### src/rtl/uart_tx_arbiter.sv
// rtl/uart_tx_arbiter.sv - round-robin arbiter merging byte streams into one tagged UART TX stream
// Each data byte is emitted as a {tag, data} pair; grants end on tlast, burst limit or hold timeout.
module uart_tx_arbiter #(
  parameter int                     NUM_SRC     = 3,
  parameter logic [8*NUM_SRC-1:0]   SRC_TAGS    = 24'h05_02_03,
  parameter int                     MAX_BURST   = 16,
  parameter int                     HOLD_CYCLES = 4
) (
  input  logic                   clk,
  input  logic                   rst_n,
  input  logic [8*NUM_SRC-1:0]   src_tdata,
  input  logic [NUM_SRC-1:0]     src_tvalid,
  input  logic [NUM_SRC-1:0]     src_tlast,
  output logic [NUM_SRC-1:0]     src_tready,
  output logic [7:0]             m_tdata,
  output logic                   m_tvalid,
  input  logic                   m_tready,
  output logic [NUM_SRC-1:0]     grant,
  output logic                   busy
);

  localparam int IDX_W = (NUM_SRC > 1) ? $clog2(NUM_SRC) : 1;

  typedef enum logic [1:0] {
    ST_IDLE,
    ST_HDR,
    ST_DATA,
    ST_HOLD
  } state_e;

  state_e             state_q, state_d;
  logic [NUM_SRC-1:0] grant_q, grant_d;
  logic [IDX_W-1:0]   gidx_q, gidx_d;
  logic [IDX_W-1:0]   ptr_q, ptr_d;
  logic [7:0]         beat_cnt_q, beat_cnt_d;
  logic [7:0]         hold_cnt_q, hold_cnt_d;

  // Round-robin pick: first valid source after the pointer, wrapping.
  logic             pick_found;
  logic [IDX_W-1:0] pick_idx;
  logic [IDX_W-1:0] cand_idx;
  int               cand;

  always_comb begin
    pick_found = 1'b0;
    pick_idx   = '0;
    cand       = 0;
    cand_idx   = '0;
    for (int k = 1; k <= NUM_SRC; k++) begin
      cand     = (int'(ptr_q) + k) % NUM_SRC;
      cand_idx = IDX_W'(cand);
      if (!pick_found && src_tvalid[cand_idx]) begin
        pick_found = 1'b1;
        pick_idx   = cand_idx;
      end
    end
  end

  logic [7:0] g_tdata;
  logic [7:0] g_tag;
  logic       g_tvalid;
  logic       g_tlast;

  always_comb begin
    g_tdata  = '0;
    g_tag    = '0;
    g_tvalid = 1'b0;
    g_tlast  = 1'b0;
    for (int i = 0; i < NUM_SRC; i++) begin
      if (grant_q[i]) begin
        g_tdata  = src_tdata[8*i +: 8];
        g_tag    = SRC_TAGS[8*i +: 8];
        g_tvalid = src_tvalid[i];
        g_tlast  = src_tlast[i];
      end
    end
  end

  always_comb begin
    state_d    = state_q;
    grant_d    = grant_q;
    gidx_d     = gidx_q;
    ptr_d      = ptr_q;
    beat_cnt_d = beat_cnt_q;
    hold_cnt_d = hold_cnt_q;
    m_tvalid   = 1'b0;
    m_tdata    = '0;
    src_tready = '0;

    unique case (state_q)
      ST_IDLE: begin
        if (pick_found) begin
          grant_d           = '0;
          grant_d[pick_idx] = 1'b1;
          gidx_d            = pick_idx;
          beat_cnt_d        = '0;
          state_d           = ST_HDR;
        end
      end

      ST_HDR: begin
        m_tvalid = 1'b1;
        m_tdata  = g_tag;
        if (m_tready) begin
          state_d = ST_DATA;
        end
      end

      ST_DATA: begin
        m_tvalid   = g_tvalid;
        m_tdata    = g_tdata;
        src_tready = grant_q & {NUM_SRC{m_tready}};
        if (g_tvalid && m_tready) begin
          beat_cnt_d = beat_cnt_q + 8'd1;
          // tlast and burst limit on the same byte resolve to one release
          if (g_tlast || (beat_cnt_q == 8'(MAX_BURST - 1))) begin
            ptr_d   = gidx_q;
            grant_d = '0;
            state_d = ST_IDLE;
          end else begin
            hold_cnt_d = '0;
            state_d    = ST_HOLD;
          end
        end
      end

      ST_HOLD: begin
        if (g_tvalid) begin
          state_d = ST_HDR;
        end else begin
          hold_cnt_d = hold_cnt_q + 8'd1;
          if (hold_cnt_q == 8'(HOLD_CYCLES - 1)) begin
            ptr_d   = gidx_q;
            grant_d = '0;
            state_d = ST_IDLE;
          end
        end
      end

      default: begin
        state_d = ST_IDLE;
        grant_d = '0;
      end
    endcase
  end

  always_ff @(posedge clk) begin
    if (!rst_n) begin
      state_q    <= ST_IDLE;
      grant_q    <= '0;
      gidx_q     <= '0;
      ptr_q      <= IDX_W'(NUM_SRC - 1);
      beat_cnt_q <= '0;
      hold_cnt_q <= '0;
    end else begin
      state_q    <= state_d;
      grant_q    <= grant_d;
      gidx_q     <= gidx_d;
      ptr_q      <= ptr_d;
      beat_cnt_q <= beat_cnt_d;
      hold_cnt_q <= hold_cnt_d;
    end
  end

  assign grant = grant_q;
  assign busy  = (state_q != ST_IDLE);

endmodule

### config.mk
export PLATFORM = asap7
export DESIGN_NAME = uart_tx_arbiter
export DESIGN_NICKNAME = d
export VERILOG_FILES = /design/src/rtl/uart_tx_arbiter.sv
export SDC_FILE = /design/constraint.sdc
export NUM_CORES = 1
export LEC_CHECK = 0
export BUFFER_PORTS_ARGS = -buffer_cell BUFx2_ASAP7_75t_R
export CAP_MARGIN = 0
export CORE_MARGIN = 2
export CORE_UTILIZATION = 35
export CORNER = TC
export CTS_CLUSTER_SIZE = 24
export DETAILED_ROUTE_END_ITERATION = 10
export GPL_TIMING_DRIVEN = 0
export SETUP_SLACK_MARGIN = 40.0
export SLEW_MARGIN = 10
export SYNTH_ARGS = -nofsm -noshare
export SYNTH_HDL_FRONTEND = slang
export SYNTH_SLANG_ARGS = --single-unit
### constraint.sdc
# times in ps, capacitances in fF
create_clock -name clk -period 605 [get_ports clk]
set_clock_uncertainty 10 [all_clocks]
set_input_delay 0 -clock clk [delete_from_list [all_inputs] [get_ports clk]]
set_output_delay 0 -clock clk [all_outputs]
set_load 0.5 [all_outputs]
Yosys cells after proc, flatten, opt, wreduce, memory -nomap -nowiden. Index checks and enable logic that the tools add are counted.

Flip-flop bits (word level): 25. Bits in latches: 0. RAM bits: 0. Memory bits (read-only): 0. Word-level logic and storage cells: 105. Memories: 0.

$add $sub $neg: 5. Multipliers: 0. Divide/modulo/power cells: 3. $lt $le $gt $ge: 5. Equal/unequal tests: 13. Shift operators: 0. Multiplexer cells: 54. Bitwise logic cells: 1. Reductions and logical operators: 18.

Operators with widths (number): remainder unit 32 x 3 -> 32 bit, second input constant (3); two-way mux 8 bit (10); case mux 8 bit (2 select lines) (3); two-way mux 2 bit (14); two-way mux 3 bit (6); adder 8 x 1 -> 8 bit, second input constant (2); inequality test 2 bit, second input constant (7); two-way mux 1 bit (13); less-than comparator 2 x 3 -> 1 bit, second input constant (4); case mux 3 bit (3 select lines) (1); == test 8 x 2 -> 1 bit, second input constant (1); == test 8 x 4 -> 1 bit, second input constant (1); case mux 2 bit (4 select lines) (1); AND reduction 4 bit (2); adder 2 x 2 -> 3 bit, second input constant (2); binary-select mux 1 bit (select 2 bit) (3); AND reduction 6 bit (1); nonzero test 2 bit (3); AND reduction 5 bit (1); == test 2 bit, second input constant (2); logical AND 1 bit (4); case mux 2 bit (2 select lines) (1); adder 2 x 1 -> 3 bit, second input constant (1); AND 3 bit (1); other kinds (11) (12).

Longest topological paths before layout. Gate-level depths: netlist of the first run.

Depth after elaboration: 17. Depth in mapped cells: 8. Gate-level depth less buffers: 6.

Least setup slack after synthesis of the first run. Ideal clock, no wire load.

Kind: flip-flop to flip-flop. Start: reg grant_q[1] (netlist: grant[1]). End: reg beat_cnt_q[7]. Setup time: 14.9 ps. Data arrival time: 278.0 ps. Data required time: 580.1 ps. Path slack: 302.1 ps. Cell stages (with the launch flop): 8. Clock period less this slack: 302.9 ps. Path through: DFFHQNx1 INVx2 AO221x1 BUFx6f AOI221x1 OR4x1 XOR2x2 AND2x4.

Longest elaborated chain between the ends: 5.

RTL lines: start: declaration (RTL line 32) `logic [NUM_SRC-1:0] grant_q, grant_d;`; start signal: assignment (RTL line 157) `grant_q <= grant_d;`; two-way mux 1 bit (2 in a row) (RTL line 70) `if (grant_q[i]) begin`; logical AND 1 bit (RTL line 113) `if (g_tvalid && m_tready) begin`; inequality test 2 bit (no source line); AND reduction 3 bit (no source line); end signal: assignment (RTL line 160) `beat_cnt_q <= beat_cnt_d;`; end: declaration (RTL line 35) `logic [7:0] beat_cnt_q, beat_cnt_d;`.

Every way passes these cells. A chain may end at the register's enable or synchronous reset.

Final worst setup path of the first run. Ends and elaborated chain as after synthesis.

==> impl_metrics.csv, run 1 <==
group,metric,value,unit
floorplanning,fp.dieH,12.65,um
cts,cts_sinks,25,
setup_path,path_class,"flop to flop",
layout,layout.nets,306,
sta,slew-limit-headroom,0.7361,
layout,design_area,32.41,um^2
power,clock_power_share,0.202,
drt,first_pass_iters,4,
placed_design,gp_congestion,0.5231,
layout,num-fill-cells,392,
logic_synthesis,ys_top_cells_by_area,"DFFHQNx1 28%, OA211x2 8.5%, OA21x2 5.8%",
logic_synthesis,synth_area,26.17,um^2
sta,hold_viol_final,0,
setup_path,cp_max_fo,7,
logic_synthesis,seq_area_frac_synth,0.2786,
power,ir_worst_vdd,1.340,mV
setup_path,critPathArrivalTime,365,ps
layout,syn2layout_area_growth,23.84,%
placed_design,io_buffers,46,
cts,cts_buffer_depth,2,
drt,wl_per_cell,1.934,um
sta,fin_crit,329.2,ps
logic_synthesis,syn-num-nets,246,
setup_path,cp.buffers_inverters,2,
sta,setup_viol,0,
floorplanning,fp.dieW,12.65,um
logic_synthesis,yosysWarnings,1,
power,seq_power_share,0.401,
drt,wirelength,646,um
logic_synthesis,syn_area_per_cell,0.1229,um^2
drt,drtIter0Drc,66,
hold_path,hold_class,"primary input to flop",
drt,num_vias,2268,
layout,drive_gt1_frac,0.4926,
power,comb_power_share,0.397,
logic_synthesis,netlist.area_leader.share,0.2786,
cts,postCtsSetupBuffers,0,
sta,tightest_slew,84.46,ps
sta,rsz0062_at_grt,"no",
logic_synthesis,yosysTopAreaCell,"DFFHQNx1",
global_route,grt_pass1_wl,1025,um
setup_path,startpoint_type,"flop",
floorplanning,core,71.86,um^2
logic_synthesis,synth_cells,213,
status,status,"completed",
setup_path,required,641,ps
layout,multiInputGateArea,17.09,um^2
cts,clkLatencyLatePin,52,ps
floorplanning,start_util,0.3642,
global_route,grt_overflow,0,
cts,htree_levels,1,
sta,drv_slew,0,
layout,final_common_cell,"BUFx2",
drt,vias_per_cell,6.790,
power,p_sw,0.00004528,W
floorplanning,fp-row-count,31,
cts,cts_tree,"done",
logic_synthesis,synth-seq-cells,25,
power,switching_share,0.3348,
global_route,track_usage,0.04776,
setup_path,path_cells,"INVx2 > AO221x1 > BUFx6f > AOI221x1 > OR4x1 > XOR2x2 > AND2x4",
sta,max_freq,3038,MHz
setup_path,crit_path_top_delay_cell,"DFFHQNx1",
flow_run,drv_cap,0,
layout,final_cell_mix,"65 x BUFx2, 25 x DFFHQNx1, 19 x OA211x2",
power,p_int,0.00008993,W
power,leakage,30.49,nW
cts,path_clk_slew,45,ps
placed_design,place_hpwl,513.7,um
setup_path,end_kind,"flop",
power,cellPowerDensity,4173,nW/um^2
sta,period_share,0.5442,
cts,cts_root_buf,"BUFx2",
global_route,grt_pass1_vias,2097,
floorplanning,dieArea,159.9,um^2
drt,post-route-drc-count,0,
cts,numCtsBuffers,3,
placed_design,placed_cell_area,31.33,um^2
setup_path,cpPeakStageDelay,79,ps
global_route,grt_max_degree,15,
logic_synthesis,ys_types,32,
drt,ant_nets,0,
layout,antenna-diode-count,0,
floorplanning,num_io_pins,49,
setup_path,critical_path.top_delay_family,"compound AO/OA/AOI/OAI gates",
layout,seq_area,7.290,um^2
sta,tns,0,ps
## metrics by stage
stage / power, W / cells / worst slack [ps] / util / hold WS [ps]
after CTS: 0.0001364 / 334 / 276.5 / 0.4510 / 2.106
after global routing: 0.0001406 / 334 / 262.9 / 0.4510 / 2.811
after detailed placement: 0.0001090 / 321 / 280.9 / 0.4360 / 34.99
final: 0.0001352 / 334 / 275.8 / 0.4510 / 3.813
after global placement: 0.0001090 / 321 / 281.3 / 0.4360 / 34.14
after floorplan: 0.00009705 / 213 / 302.1 / - / 11.61
## final cells by class
cell class              count  share of cell area
multi-input cells         159              0.5272
inverters                  18             0.02609
plain buffers              11             0.02924
flip-flops and latches     25              0.2249
clock buffers               4             0.01305
repair buffers             55              0.1237
well taps                  62             0.05578
## power by group through the flow
stage	Combinational, W	Clock, W	Sequential (W)
3_3_place_gp	0.0000525	0	0.0000566
3_5_place_dp	0.0000524	0	0.0000566
5_1_grt	0.0000570	0.0000291	0.0000544
2_1_floorplan	0.0000407	0	0.0000564
4_1_cts	0.0000541	0.0000280	0.0000543
6_report	0.0000537	0.0000273	0.0000542
## worst paths after layout
kind                               startpoint            end  slack, ps  cells after the start
worst max-delay path                 grant[1]  beat_cnt_q[7]        276                      7
worst min-delay path             src_tlast[2]     state_q[1]          4                      4
worst max register to register       grant[1]  beat_cnt_q[7]        276                      7
worst min register to register  hold_cnt_q[7]  hold_cnt_q[7]         58                      2
## registers in the layout, summed over array words and instances (netlist names)
signal	count
grant	3
hold_cnt_q	8
gidx_q	2
ptr_q	2
state_q	2
beat_cnt_q	8
## synth_stat cells
master,number
OA21x2,15
AO22x1,2
OAI21x1,11
OA211x2,19
BUFx2,7
BUFx3,2
DFFHQNx1,25
OA31x2,1
BUFx6f,1
AO32x1,2
INVx1,14
AND2x4,2
OR4x1,4
AOI21x1,2
INVx2,4
XNOR2x2,2
OR3x1,11
AND4x1,3
OR5x1,1
XOR2x2,2
AOI211x1,1
NAND2x1,8
OR2x2,5
NOR2x1,13
AO21x1,15
AND5x1,2
AND2x2,13
OR3x2,1
AOI221x1,4
BUFx4f,1
AND3x1,10
AO221x1,10
## kinds of logic after synthesis
| family | after synthesis | share of synthesized area |
|---|---|---|
| flops | 25 | 0.2786 |
| xor+xnor | 4 | 0.02451 |
| compound gates | 82 | 0.3721 |
| buf+inv | 29 | 0.06852 |
| simple gates | 73 | 0.2563 |
## layer usage
metal	global-route usage	wire, um	vias to the layer above
M3	0.09077	299	124
M5	0.02161	51	0
M1	-	-	909
M4	0.01667	54	51
M7	0	0	-
M6	0	0	0
M2	0.1039	241	1184
## worst register-to-register path, delay by kind of cell, from the launching register on
kind                      cells  stage delay, ps
AOI/OAI and AO/OA             2              83
DFF                           1              79
and+or+nand+nor               2              70
buffers and inverters         2              45
xor gates and xnor gates      1              36
## timing repair
| item | 4_1_cts | 5_1_grt |
|---|---|---|
| hold endpoints to repair | 15 | 0 |
| resized for setup | 0 | 0 |
| hold buffers | 9 | 0 |
(Power assumes the default switching activity.)
==> run 2, diff against run 1 <==
Clock period 605 ps to 270 ps, I/O delays scaled along.
==> run 2 against run 1 <==
The run now ends with negative setup slack unresolved. Critical endpoint is now state_q[0]. Via count grew 4.8%. Worst setup slack lost 300 ps. Register-to-register slack worse by 300 ps. Sequential share of layout area down 2.1 points. Sequential power rose by 120%. Cell area grew 10%. Core utilization up 4.7 points.
==> impl_metrics.csv, run 2 (synthesized netlist as in run 1, its figures left out) <==
group,metric,value,unit
placed_design,io_buffers,46,
setup_path,critPathArrivalTime,334,ps
floorplanning,fp.dieW,12.65,um
sta,max_freq,3432,MHz
sta,setup_viol,28,
layout,syn2layout_area_growth,36.77,%
global_route,grt_overflow,0,
sta,setup_ws,-21.34,ps
status,violations,"negative setup slack",
status,status,"finished with violations",
placed_design,gp_congestion,0.5463,
flow_run,drv_cap,0,
layout,antenna-diode-count,0,
setup_path,cp_max_fo,7,
setup_path,required,313,ps
global_route,grt_pass1_vias,2223,
sta,drv_slew,0,
floorplanning,start_util,0.3642,
layout,fin_cells,362,
sta,tightest_slew,49.12,ps
drt,first_pass_iters,4,
setup_path,startpoint_type,"flop",
cts,cts_sinks,25,
drt,num_vias,2377,
global_route,track_usage,0.04960,
cts,numCtsBuffers,3,
placed_design,place_hpwl,512.9,um
floorplanning,num_io_pins,49,
placed_design,dp_slack,-51.02,ps
floorplanning,fp.dieH,12.65,um
cts,htree_levels,1,
layout,final_common_cell,"BUFx2",
hold_path,hold_class,"primary input to flop",
cts,clkLatencyLatePin,52,ps
floorplanning,dieArea,159.9,um^2
placed_design,placed_cell_area,31.41,um^2
layout,layout.nets,334,
setup_path,path_cells,"AND2x4 > AO221x1 > BUFx6f > AOI221x1 > BUFx3 > AO21x1 > OR3x1 > OA211x2",
setup_path,end_kind,"flop",
layout,design_area,35.79,um^2
drt,drtIter0Drc,47,
cts,cts_root_buf,"BUFx2",
drt,wirelength,681,um
layout,drive_gt1_frac,0.5633,
setup_path,path_class,"flop to flop",
sta,tns,-273.2,ps
cts,cts_tree,"done",
drt,m3_length,324,um
floorplanning,core,71.86,um^2
power,cellPowerDensity,9055,nW/um^2
sta,hold_viol_final,0,
global_route,grt_max_degree,14,
cts,path_clk_slew,44,ps
placed_design,place_inst,321,
sta,rsz0062_at_grt,"yes",
drt,wl_per_cell,1.881,um
layout,final_util,0.4981,
drt,vias_per_cell,6.566,
drt,ant_nets,0,
sta,slew-limit-headroom,0.8465,
power,ir_worst_vdd,2.590,mV
layout,final_cell_mix,"57 x BUFx2, 32 x BUFx3, 25 x DFFHQNx1",
setup_path,cpPeakStageDelay,71,ps
drt,wl_m4,49,um
sta,period_share,1.079,
power,leakage,36.88,nW
setup_path,crit_path_top_delay_cell,"DFFHQNx1",
sta,fin_crit,291.3,ps
floorplanning,fp-row-count,31,
cts,cts_buffer_depth,2,
drt,post-route-drc-count,0,
drt,wl_m2,251,um
global_route,grt_pass1_wl,1071,um
run 2: cell types whose count changed in the layout (fill, tap and decap cells not counted), sizes merged:
cell	change
AND2	+1
BUF	+27
run 2: worst max-delay path: cells and delay by family (launching register included):
family	cells	cell delay, ps
compound gates	4	109
flops	1	71
simple gates	2	52
buf+inv	2	50
run 2: final cells by class:
type | instances | area (um^2)
multi-input combinational | 160 | 17.73
tap | 62 | 1.808
sequential | 25 | 7.290
timing repair buffer | 82 | 6.678
clock buffer | 4 | 0.2916
inverter | 18 | 0.8748
buffer | 11 | 1.123
fill | 396 | 36.07
run 2: final timing paths:
path	from	slack [ps]	end	cells past startpoint
worst max-delay path	grant[1]	-21	state_q[0]	8
worst min-delay path	src_tlast[2]	3	state_q[1]	4
worst max register to register	grant[1]	-21	state_q[0]	8
worst min register to register	hold_cnt_q[7]	58	hold_cnt_q[7]	2
run 2: repair_timing:
action	CTS	global route
hold endpoints to repair	15	2
resized for setup	24	2
setup endpoints to repair	38	37
pin swaps	13	5
hold buffers	8	1
setup buffers	23	3
gates cloned	1	1
run 2: per-stage QoR:
step | hold slack (ps) | power [W]
2_1_floorplan | 11.61 | 0.0002189
3_3_place_gp | 34.05 | 0.0002457
3_5_place_dp | 34.73 | 0.0002454
4_1_cts | 0.4253 | 0.0003197
5_1_grt | 3.471 | 0.0003362
6_report | 2.645 | 0.0003241
run 2: routing by layer:
metal | track usage | vias to the layer above | share of wire
M7 | 0 | - | 0
M2 | 0.1012 | 1235 | 0.37
M5 | 0.02337 | 0 | 0.082
M6 | 0 | 0 | 0
M1 | - | 966 | -
M3 | 0.1003 | 128 | 0.48
M4 | 0.01618 | 48 | 0.072
run 2: where the power goes:
part | total [W] | switching (W) | internal [W]
sequential | 0.000120 | 0.00000376 | 0.000117
combinational | 0.000155 | 0.0000713 | 0.0000836
clock | 0.0000488 | 0.0000336 | 0.0000152
==> run 3, diff against run 2 <==
Clock period 270 ps to 363 ps, I/O delays scaled along.
==> run 3 against run 2 <==
Critical endpoint is now grant[0]. Fmax fell by 5.5%. Global-route usage fell by 0.18 points. Sequential power fell by 25%. Final cell count fell by 6.6%. Register-to-register slack improved by 76 ps. The run now ends clean. Via count fell by 3.5%. Critical path type unchanged.
==> impl_metrics.csv, run 3 (synthesized netlist as in run 1, its figures left out) <==
group,metric,value,unit
status,status,"completed",
floorplanning,start_util,0.3642,
floorplanning,fp.dieH,12.65,um
drt,post-route-drc-count,0,
flow_run,drv_cap,0,
layout,design_area,32.76,um^2
hold_path,hold_class,"primary input to flop",
cts,clkLatencyLatePin,52,ps
cts,cts_tree,"done",
placed_design,gp_congestion,0.5231,
layout,layout.nets,310,
setup_path,path_cells,"AND4x1 > AND5x1 > NOR2x1 > AO221x1 > OA211x2 > AO21x1 > BUFx2",
layout,syn2layout_area_growth,25.18,%
placed_design,io_buffers,46,
global_route,grtUsagem2,0.1033,
cts,cts_root_buf,"BUFx2",
setup_path,required,409,ps
sta,drv_slew,0,
hold_path,worstHoldStart,"src_tvalid[1]",
cts,path_clk_slew,46,ps
cts,cts_resized,0,
floorplanning,core,71.86,um^2
setup_path,path_class,"flop to flop",
power,leakage,31.22,nW
sta,tightest_slew,52.99,ps
setup_path,end_kind,"flop",
drt,vias_per_cell,6.784,
setup_path,cpPeakStageDelay,78,ps
layout,drive_gt1_frac,0.5000,
layout,antenna-diode-count,0,
drt,m3_length,298,um
setup_path,regToRegSetupSlack,55,ps
drt,ant_nets,0,
sta,slew-limit-headroom,0.8344,
setup_path,cp_max_fo,6,
sta,period_share,0.8497,
global_route,grt_overflow,0,
layout,final_cell_mix,"65 x BUFx2, 25 x DFFHQNx1, 19 x OA211x2",
sta,tns,0,ps
drt,first_pass_iters,3,
sta,fin_crit,308.4,ps
cts,cts_buffer_depth,2,
setup_path,startpoint_type,"flop",
drt,wirelength,649,um
setup_path,r2r-start,"hold_cnt_q[3]",
placed_design,placed_cell_area,31.33,um^2
cts,cts_sinks,25,
sta,hold_viol_final,0,
floorplanning,num_io_pins,49,
global_route,m4_usage,0.01667,
drt,wl_m4,50,um
global_route,grt_busiest_layer,"M2",
power,ir_worst_vdd,2.293,mV
layout,final_common_cell,"BUFx2",
global_route,m3_usage,0.09171,
setup_path,crit_path_top_delay_cell,"DFFHQNx1",
cts,htree_levels,1,
floorplanning,fp.dieW,12.65,um
sta,setup_viol,0,
sta,rsz0062_at_grt,"no",
cts,numCtsBuffers,3,
global_route,track_usage,0.04785,
sta,max_freq,3242,MHz
drt,drtIter0Drc,81,
drt,num_vias,2293,
power,cellPowerDensity,6928,nW/um^2
drt,wl_m2,247,um
placed_design,place_hpwl,513.7,um
setup_path,reg2reg_to,"grant[0]",
global_route,grt_pass1_vias,2119,
hold_path,min_path_cells,5,
global_route,grt_max_degree,15,
global_route,grt_pass1_wl,1028,um
hold_path,hold-path-endpoint,"grant[2]",
setup_path,critPathArrivalTime,355,ps
setup_path,worst-r2r-cell-count,7,
floorplanning,dieArea,159.9,um^2
floorplanning,fp-row-count,31,
drt,wl_per_cell,1.920,um
==> run 3: changes by cell type in the layout (fill, tap and decap cells not counted), moves of 2 or more <==
cell    previous run  this run
BUFx3             32         6
BUFx2             57        65
BUFx6f             7         1
AND2x4             5         2
AND2x2            11        13
INVx1             12        14
INVx2              6         4
==> run 3: cell type report <==
cell class / instances / area, um^2
Fill cell: 396 / 39.10
Inverter: 18 / 0.8456
Clock buffer: 4 / 0.4228
Buffer: 11 / 0.9477
Sequential cell: 25 / 7.290
Multi-Input combinational cell: 159 / 17.09
Tap cell: 62 / 1.808
Timing Repair Buffer: 59 / 4.359
==> run 3: power breakdown <==
part / total (W) / switching (W) / internal, W
clock: 0.0000455 / 0.0000254 / 0.0000201
combinational: 0.0000914 / 0.0000471 / 0.0000442
sequential: 0.0000901 / 0.00000340 / 0.0000867
total: 0.000227 / 0.0000759 / 0.000151
==> run 3: worst max-delay path, delay by kind of cell (launching register included) <==
kind                   cells  cell delay (ps)
buffers and inverters      1               18
AOI/OAI and AO/OA          3              105
DFF                        1               78
and+or+nand+nor            3              101
==> run 3: worst max-delay path by stage <==
stage | start | end | slack [ps] | depth (start not counted)
6_report | hold_cnt_q[3] | grant[0] | 55 | 7
5_1_grt | hold_cnt_q[3] | grant[0] | 48 | 7
4_1_cts | grant[1] | beat_cnt_q[7] | 45 | 7
3_5_place_dp | grant[1] | beat_cnt_q[7] | 39 | 7
3_3_place_gp | grant[1] | beat_cnt_q[7] | 39 | 7
2_1_floorplan | grant[1] | beat_cnt_q[7] | 60 | 7
==> run 3: repair_timing <==
item	4_1_cts	5_1_grt
hold buffers	9	0
setup endpoints to repair	1	2
pin swaps	0	0
setup buffers	3	1
hold endpoints to repair	15	0
==> run 3: stage by stage <==
step | util | instances | hold WS, ps | setup WS, ps | total power [W]
final | 0.4559 | 338 | 3.916 | 54.57 | 0.0002270
after global routing | 0.4559 | 338 | 2.811 | 48.23 | 0.0002357
after CTS | 0.4547 | 337 | 2.106 | 45.47 | 0.0002280
after detailed placement | 0.4360 | 321 | 34.99 | 38.87 | 0.0001816
after global placement | 0.4360 | 321 | 34.14 | 39.28 | 0.0001817
after floorplan | - | 213 | 11.61 | 60.14 | 0.0001617
==> run 3: layer usage <==
| metal | up-vias | share of wire |
|---|---|---|
| M7 | - | 0 |
| M6 | 0 | 0 |
| M5 | 0 | 0.080 |
| M4 | 53 | 0.077 |
| M3 | 124 | 0.46 |
| M2 | 1199 | 0.38 |
| M1 | 917 | - |
